<file path="src/rtl/core_ctrl_fsm_pkg.sv">
// Shared types for the RV32I multi-cycle control sequencer.
//   opcode_map   : one-hot opcode flags produced by the decoder
//   ctrl_state_e : sequencer states (visible on state_o)
//   pc_sel_e     : PC source select driven alongside pc_we_o
//   wb_sel_e     : register-file write-back source select
//   trap_cause_e : reason recorded on trap entry
package core_ctrl_fsm_pkg;

  typedef struct packed {
    logic system;
    logic misc_mem;
    logic op;
    logic op_imm;
    logic store;
    logic load;
    logic branch;
    logic jalr;
    logic jal;
    logic auipc;
    logic lui;
  } opcode_map;

  typedef enum logic [3:0] {
    ST_RESET      = 4'd0,
    ST_FETCH      = 4'd1,
    ST_FETCH_WAIT = 4'd2,
    ST_DECODE     = 4'd3,
    ST_EXEC       = 4'd4,
    ST_MEM        = 4'd5,
    ST_MEM_WAIT   = 4'd6,
    ST_WB         = 4'd7,
    ST_TRAP       = 4'd8
  } ctrl_state_e;

  typedef enum logic [1:0] {
    PC_PLUS4  = 2'd0,
    PC_TARGET = 2'd1,
    PC_JALR   = 2'd2,
    PC_TRAPV  = 2'd3
  } pc_sel_e;

  typedef enum logic [1:0] {
    WB_ALU   = 2'd0,
    WB_LOAD  = 2'd1,
    WB_PC4   = 2'd2,
    WB_IMM_U = 2'd3
  } wb_sel_e;

  typedef enum logic [1:0] {
    CAUSE_NONE     = 2'd0,
    CAUSE_ILLEGAL  = 2'd1,
    CAUSE_IMEM_TMO = 2'd2,
    CAUSE_DMEM_TMO = 2'd3
  } trap_cause_e;

  // Opcodes this core can execute; anything else (FENCE, SYSTEM, none) traps.
  function automatic logic op_supported(input opcode_map m);
    return m.load | m.store | m.branch | m.jal | m.jalr |
           m.lui | m.auipc | m.op | m.op_imm;
  endfunction

  function automatic logic op_writes_rd(input opcode_map m);
    return m.op | m.op_imm | m.lui | m.auipc | m.load | m.jal | m.jalr;
  endfunction

endpackage

</file>
<file path="src/rtl/core_ctrl_fsm_bus_wait_timer.sv">
// Bus wait timer: counts cycles spent waiting on a bus handshake.
//   clk_i, rst_ni : clock / async active-low reset
//   clear_i       : restart count at 0 (takes priority over enable_i)
//   enable_i      : count this cycle
//   expired_o     : this is the last allowed wait cycle; without the awaited
//                   handshake now, the next edge must leave for TRAP
module core_ctrl_fsm_bus_wait_timer #(
  parameter int TIMEOUT_W = 8,
  parameter int MAX_WAIT  = 255
) (
  input  logic clk_i,
  input  logic rst_ni,
  input  logic clear_i,
  input  logic enable_i,
  output logic expired_o
);

  localparam logic [TIMEOUT_W-1:0] LAST_CYC = TIMEOUT_W'(MAX_WAIT - 1);
  localparam logic [TIMEOUT_W-1:0] SAT_VAL  = TIMEOUT_W'(MAX_WAIT);

  logic [TIMEOUT_W-1:0] cnt;

  always_ff @(posedge clk_i or negedge rst_ni) begin
    if (!rst_ni) begin
      cnt <= '0;
    end else if (clear_i) begin
      cnt <= '0;
    end else if (enable_i && (cnt != SAT_VAL)) begin
      cnt <= cnt + TIMEOUT_W'(1);
    end
  end

  // cnt equals the number of cycles already spent in the current wait state.
  assign expired_o = enable_i && (cnt >= LAST_CYC);

endmodule

</file>
<file path="src/rtl/core_ctrl_fsm.sv">
// Multi-cycle control sequencer for the RV32I core.
//   imem_req_o / imem_gnt_i / imem_rvalid_i : instruction fetch handshake
//   dmem_req_o / dmem_we_o / dmem_gnt_i / dmem_rvalid_i : data access handshake
//   op_decode_i, illegal_i : decoder results, sampled in DECODE
//   branch_taken_i         : ALU compare result, sampled in EXEC
//   ir_we_o, pc_we_o, pc_sel_o, rf_we_o, wb_sel_o : datapath strobes/selects
//   state_o                : current state for debug
//   trap_o, trap_cause_o   : trap entry pulse and sticky cause
//   instret_o              : retire pulse
module core_ctrl_fsm
  import core_ctrl_fsm_pkg::*;
#(
  parameter int TIMEOUT_W = 8,
  parameter int MAX_WAIT  = 255
) (
  input  logic       clk_i,
  input  logic       rst_ni,
  output logic       imem_req_o,
  input  logic       imem_gnt_i,
  input  logic       imem_rvalid_i,
  output logic       dmem_req_o,
  output logic       dmem_we_o,
  input  logic       dmem_gnt_i,
  input  logic       dmem_rvalid_i,
  input  opcode_map  op_decode_i,
  input  logic       illegal_i,
  input  logic       branch_taken_i,
  output logic       ir_we_o,
  output logic       pc_we_o,
  output logic [1:0] pc_sel_o,
  output logic       rf_we_o,
  output logic [1:0] wb_sel_o,
  output logic [3:0] state_o,
  output logic       trap_o,
  output logic [1:0] trap_cause_o,
  output logic       instret_o
);

  ctrl_state_e state_q, state_d;
  trap_cause_e cause_d;
  opcode_map   op_q;
  logic        taken_q;
  logic        taken_wb;
  logic        wait_en;
  logic        tmo;

  assign wait_en = (state_q == ST_FETCH) || (state_q == ST_FETCH_WAIT) ||
                   (state_q == ST_MEM)   || (state_q == ST_MEM_WAIT);

  core_ctrl_fsm_bus_wait_timer #(
    .TIMEOUT_W (TIMEOUT_W),
    .MAX_WAIT  (MAX_WAIT)
  ) u_timer (
    .clk_i     (clk_i),
    .rst_ni    (rst_ni),
    .clear_i   (state_d != state_q),
    .enable_i  (wait_en),
    .expired_o (tmo)
  );

  always_comb begin
    state_d = state_q;
    cause_d = CAUSE_NONE;
    unique case (state_q)
      ST_RESET: state_d = ST_FETCH;
      ST_FETCH: begin
        if (imem_gnt_i && imem_rvalid_i) state_d = ST_DECODE;
        else if (imem_gnt_i)             state_d = ST_FETCH_WAIT;
        else if (tmo) begin
          state_d = ST_TRAP;
          cause_d = CAUSE_IMEM_TMO;
        end
      end
      ST_FETCH_WAIT: begin
        if (imem_rvalid_i) state_d = ST_DECODE;
        else if (tmo) begin
          state_d = ST_TRAP;
          cause_d = CAUSE_IMEM_TMO;
        end
      end
      ST_DECODE: begin
        if (illegal_i || !op_supported(op_decode_i)) begin
          state_d = ST_TRAP;
          cause_d = CAUSE_ILLEGAL;
        end else begin
          state_d = ST_EXEC;
        end
      end
      ST_EXEC: state_d = (op_q.load || op_q.store) ? ST_MEM : ST_WB;
      ST_MEM: begin
        if (dmem_gnt_i && dmem_rvalid_i) state_d = ST_WB;
        else if (dmem_gnt_i)             state_d = ST_MEM_WAIT;
        else if (tmo) begin
          state_d = ST_TRAP;
          cause_d = CAUSE_DMEM_TMO;
        end
      end
      ST_MEM_WAIT: begin
        if (dmem_rvalid_i) state_d = ST_WB;
        else if (tmo) begin
          state_d = ST_TRAP;
          cause_d = CAUSE_DMEM_TMO;
        end
      end
      ST_WB:   state_d = ST_FETCH;
      ST_TRAP: state_d = ST_FETCH;
      default: state_d = ST_RESET;
    endcase
  end

  // Outputs are registered from the next state, so they line up with state_q.
  // A branch goes EXEC->WB directly, so the compare result is taken live then.
  assign taken_wb = (state_q == ST_EXEC) ? branch_taken_i : taken_q;

  always_ff @(posedge clk_i or negedge rst_ni) begin
    if (!rst_ni) begin
      state_q      <= ST_RESET;
      op_q         <= '0;
      taken_q      <= 1'b0;
      imem_req_o   <= 1'b0;
      dmem_req_o   <= 1'b0;
      dmem_we_o    <= 1'b0;
      pc_we_o      <= 1'b0;
      pc_sel_o     <= PC_PLUS4;
      rf_we_o      <= 1'b0;
      wb_sel_o     <= WB_ALU;
      trap_o       <= 1'b0;
      trap_cause_o <= CAUSE_NONE;
      instret_o    <= 1'b0;
    end else begin
      state_q <= state_d;
      if (state_q == ST_DECODE) op_q    <= op_decode_i;
      if (state_q == ST_EXEC)   taken_q <= branch_taken_i;

      imem_req_o <= (state_d == ST_FETCH);
      dmem_req_o <= (state_d == ST_MEM);
      dmem_we_o  <= (state_d == ST_MEM) && op_q.store;
      pc_we_o    <= (state_d == ST_WB) || (state_d == ST_TRAP);
      rf_we_o    <= (state_d == ST_WB) && op_writes_rd(op_q);
      trap_o     <= (state_d == ST_TRAP);
      instret_o  <= (state_d == ST_WB);

      pc_sel_o <= PC_PLUS4;
      if (state_d == ST_TRAP) begin
        pc_sel_o <= PC_TRAPV;
      end else if (state_d == ST_WB) begin
        if (op_q.jalr)                            pc_sel_o <= PC_JALR;
        else if (op_q.jal || (op_q.branch && taken_wb)) pc_sel_o <= PC_TARGET;
      end

      wb_sel_o <= WB_ALU;
      if (state_d == ST_WB) begin
        if (op_q.load)                  wb_sel_o <= WB_LOAD;
        else if (op_q.jal || op_q.jalr) wb_sel_o <= WB_PC4;
        else if (op_q.lui)              wb_sel_o <= WB_IMM_U;
      end

      if (state_d == ST_TRAP) trap_cause_o <= cause_d;
    end
  end

  // IR capture is combinational on rvalid so the word is latched the cycle it arrives.
  assign ir_we_o = imem_rvalid_i &&
                   ((state_q == ST_FETCH_WAIT) || ((state_q == ST_FETCH) && imem_gnt_i));

  assign state_o = state_q;

endmodule

</file>
<file path="config.mk">
export PLATFORM = ihp-sg13g2
export DESIGN_NAME = core_ctrl_fsm
export DESIGN_NICKNAME = d
export VERILOG_FILES = /design/src/rtl/core_ctrl_fsm_pkg.sv /design/src/rtl/core_ctrl_fsm_bus_wait_timer.sv /design/src/rtl/core_ctrl_fsm.sv
export SDC_FILE = /design/constraint.sdc
export NUM_CORES = 1
export LEC_CHECK = 0
export ABC_CLOCK_PERIOD_IN_PS = 2800
export CAP_MARGIN = 20
export CORE_MARGIN = 20
export CORE_UTILIZATION = 25
export CTS_BUF_LIST = sg13g2_buf_4 sg13g2_buf_8
export DETAILED_ROUTE_END_ITERATION = 7
export DONT_BUFFER_PORTS = 1
export MAX_ROUTING_LAYER = Metal4
export PLACE_DENSITY = 0.36
export SLEW_MARGIN = 5
export SYNTH_ARGS = -nofsm -noshare
export SYNTH_HDL_FRONTEND = slang
export SYNTH_SLANG_ARGS = --single-unit
export TNS_END_PERCENT = 20
</file>
<file path="constraint.sdc">
create_clock -name clk_i -period 2.8 [get_ports clk_i]
set_input_delay 0.56 -clock clk_i [delete_from_list [all_inputs] [get_ports clk_i]]
set_output_delay 0.56 -clock clk_i [all_outputs]
set_load 0.05 [all_outputs]
</file>
==> flow_summary_export.csv <==
group,metric,value,unit
placed_design,port_buffers,0,
sta,fin_crit,1.907,ns
route,wl_per_cell,31.79,um
synth,yosysTopAreaCell,"dfrbpq_1",
sta,rsz0062_at_grt,"false",
placed_design,gp_congestion,0.5643,
finish,diodes,0,
hold_path,hold_start,"op_q[6]$_DFFE_PN0P_",
sta,setup_viol,0,
setup_path,setup.worst_path.end_class,"register",
synth,yosys_warnings,1,
global_route,grt_max_degree,35,
route,vias,1209,
placed_design,place_hpwl,4391,um
cts,cts_tree,"done",
setup_path,crit_family,"simple AND/OR/NAND/NOR gates",
synth,synth_common_cells,"dfrbpq_1, nand2_1, nor3_1",
finish,drive_gt1_frac,0.06180,
global_route,globalRouteOverflowTotal,0,
setup_path,cp.required,2.87,ns
synth,avgSynthCellArea,18.23,um2
global_route,grt_pass1_wl,8618,um
hold_path,hp-class,"register to register",
sta,fin_tns_setup,0,ns
synth,yosysMostFrequentCell,"dfrbpq_1",
synth,yosysTopAreaCellShare,0.5571,
cts,postCtsSetupBuffers,0,
setup_path,cp_max_fo,8,
finish,multi_input_area,1210,um2
synth,synth_cell_types,28,
setup_path,crit_path_top_delay_cell,"dfrbpq_1",
cts,postCtsHoldBufs,0,
synth,synth-seq-cells,34,
sta,hold_viol_final,0,
finish,seq_area,1666,um2
run,max_cap_viol_count,0,
power,power.leakage,530.6,nW
global_route,grt_pass1_vias,1282,
status,status,"completed",
hold_path,hold_path_depth,1,
synth,netlist_instances,164,
route,ant_nets,0,
sta,maxSlewHeadroom,0.8094,
finish,final_nets,193,
setup_path,r2r_end,"u_timer.cnt[2]$_DFF_PN0_",
floorplanning,start_util,0.2593,
cts,root_buffer,"buf_4",
floorplanning,num_rows,28,
route,dr_wl_metal3,2438,um
cts,cts_buffer_depth,2,
finish,syn_to_final_growth,4.126,%
floorplanning,die_x,149.4,um
finish,final_cells,178,
route,vias_per_cell,6.792,
setup_path,worstSetupPathType,"register to register",
cts,numClockSinks,34,
global_route,antenna_found_initial,0,
sta,period_share,0.6812,
sta,drv_slew,0,
sta,achievable-frequency,524.3,MHz
finish,filler_cell_count,807,
route,dr_wl_metal4,63,um
synth,synth_nets,183,
synth,syn_area,2990,um2
setup_path,crit_buf_inv,0,
hold_path,whs_endpoint,"dmem_we_o$_DFF_PN0_",
route,drc_errors,0,
floorplanning,io_pins,37,
sta,drv_fanout,0,
setup_path,worst-endpoint-arrival,1.98,ns
route,wl,5659,um
finish,finalCoreUtilization,0.2700,
floorplanning,die-area,22310,um2
synth,ys_top_cells_by_area,"dfrbpq_1, mux2_1, nor3_1",
global_route,grt_usage,0.05110,
cts,htree_levels,3,
cts,cts_resized,0,
cts,numCtsBuffers,9,
cts,insertion_delay,0.22,ns
synth,synth_seq_area_share,0.5571,
floorplanning,taps,0,
sta,fin_skew,0.001802,ns
cts,path_clk_slew,0.04,ns
route,firstDrtPassIters,4,
floorplanning,core_area,11530,um2
setup_path,slowest_delay,0.43,ns
placed_design,place_inst,163,
setup_path,r2r_setup_slack,0.89,ns
power,power_density,561.0,nW/um2
setup_path,startpoint_type,"register",
power,irDropWorstVdd,0.003782,V
setup_path,reg2regPathDepth,6,
sta,tightest_slew,0.4779,ns
route,wl_metal2,3158,um
route,drt_iter0_markers,69,
synth,synthFlopType,"dfrbpq_1",
floorplanning,fp.dieH,149.4,um
setup_path,timing.rr.start,"state_o[2]$_DFF_PN0_",
setup_path,cp_cell_sequence,"nand2b_1 > nor2_1 > a221oi_1 > nand3_1 > nand4_1 > nor3_1",
==> routing by layer <==
metal   track usage  share of wire  up-vias
Metal2      0.09269           0.56      562
Metal4            0          0.011        0
Metal1            -              -      626
Metal3      0.05833           0.43       21
Metal5            -              0        -
==> cell type report <==
cell class | count | area share
clock buffer | 9 | 0.04196
clock inverter | 6 | 0.01049
inverter | 8 | 0.01399
multi-input combinational | 117 | 0.3887
sequential | 34 | 0.5350
timing repair buffer | 4 | 0.009907
==> sequential cells by signal (all words and copies together) (netlist names) <==
| signal | cells |
|---|---|
| taken_q | 1 |
| pc_we_o | 1 |
| trap_cause_o | 2 |
| rf_we_o | 1 |
| instret_o | 1 |
| imem_req_o | 1 |
| pc_sel_o | 2 |
| wb_sel_o | 2 |
| state_o | 4 |
| u_timer.cnt | 8 |
| dmem_req_o | 1 |
| op_q | 9 |
| dmem_we_o | 1 |
==> cell families after synthesis <==
family                    Yosys count  synth area share
and+or+nand+nor                    78            0.2373
DFF                                34            0.5571
AOI/OAI and AO/OA                  22           0.07279
buffers and inverters              13           0.03823
muxes                              10           0.06068
xor gates and xnor gates            7           0.03398
==> power breakdown <==
part	internal [mW]	total (mW)	switching [mW]
Combinational	0.169	0.407	0.238
Clock	0.124	0.237	0.113
Sequential	0.892	1.10	0.211
==> layout by cell type, fill, tap and decap left out, types with 2 or more instances in the layout <==
cell type and instances:
buf_4 9, nor4_1 3, nor2_1 8, nor3_1 15
a21oi_1 9, and2_1 5, nand2_1 17, nand3_1 7
or2_1 3, or4_1 3, nand4_1 3, dfrbpq_1 34
o21ai_1 8, xnor2_1 3, and4_1 2, a22oi_1 2
inv_1 14, nor2b_1 2, buf_1 3, a221oi_1 2
nand2b_1 7, mux2_1 10, xor2_1 4
==> worst max path at each step <==
stage / startpoint / endpoint / cells after the start
CTS: state_o[3]$_DFF_PN0_ / u_timer.cnt[6]$_DFF_PN0_ / 7
detailed placement: state_o[3]$_DFF_PN0_ / u_timer.cnt[3]$_DFF_PN0_ / 7
finish: state_o[2]$_DFF_PN0_ / u_timer.cnt[2]$_DFF_PN0_ / 6
global placement: state_o[3]$_DFF_PN0_ / u_timer.cnt[6]$_DFF_PN0_ / 7
global route: state_o[2]$_DFF_PN0_ / u_timer.cnt[2]$_DFF_PN0_ / 6
floorplan: imem_gnt_i / ir_we_o / 3
==> metrics by stage <==
step	total power [mW]	setup slack, ns	hold WS [ns]	instance area (um2)
finish	1.747	0.8927	0.3042	3114
global route	1.845	0.6849	0.3329	3114
CTS	1.763	0.8889	0.3148	3114
detailed placement	1.523	0.8947	0.3102	2950
global placement	1.522	0.9241	0.2996	2950
floorplan	1.452	1.313	0.2646	2990
Note: power is estimated with default switching activity, not from simulation.
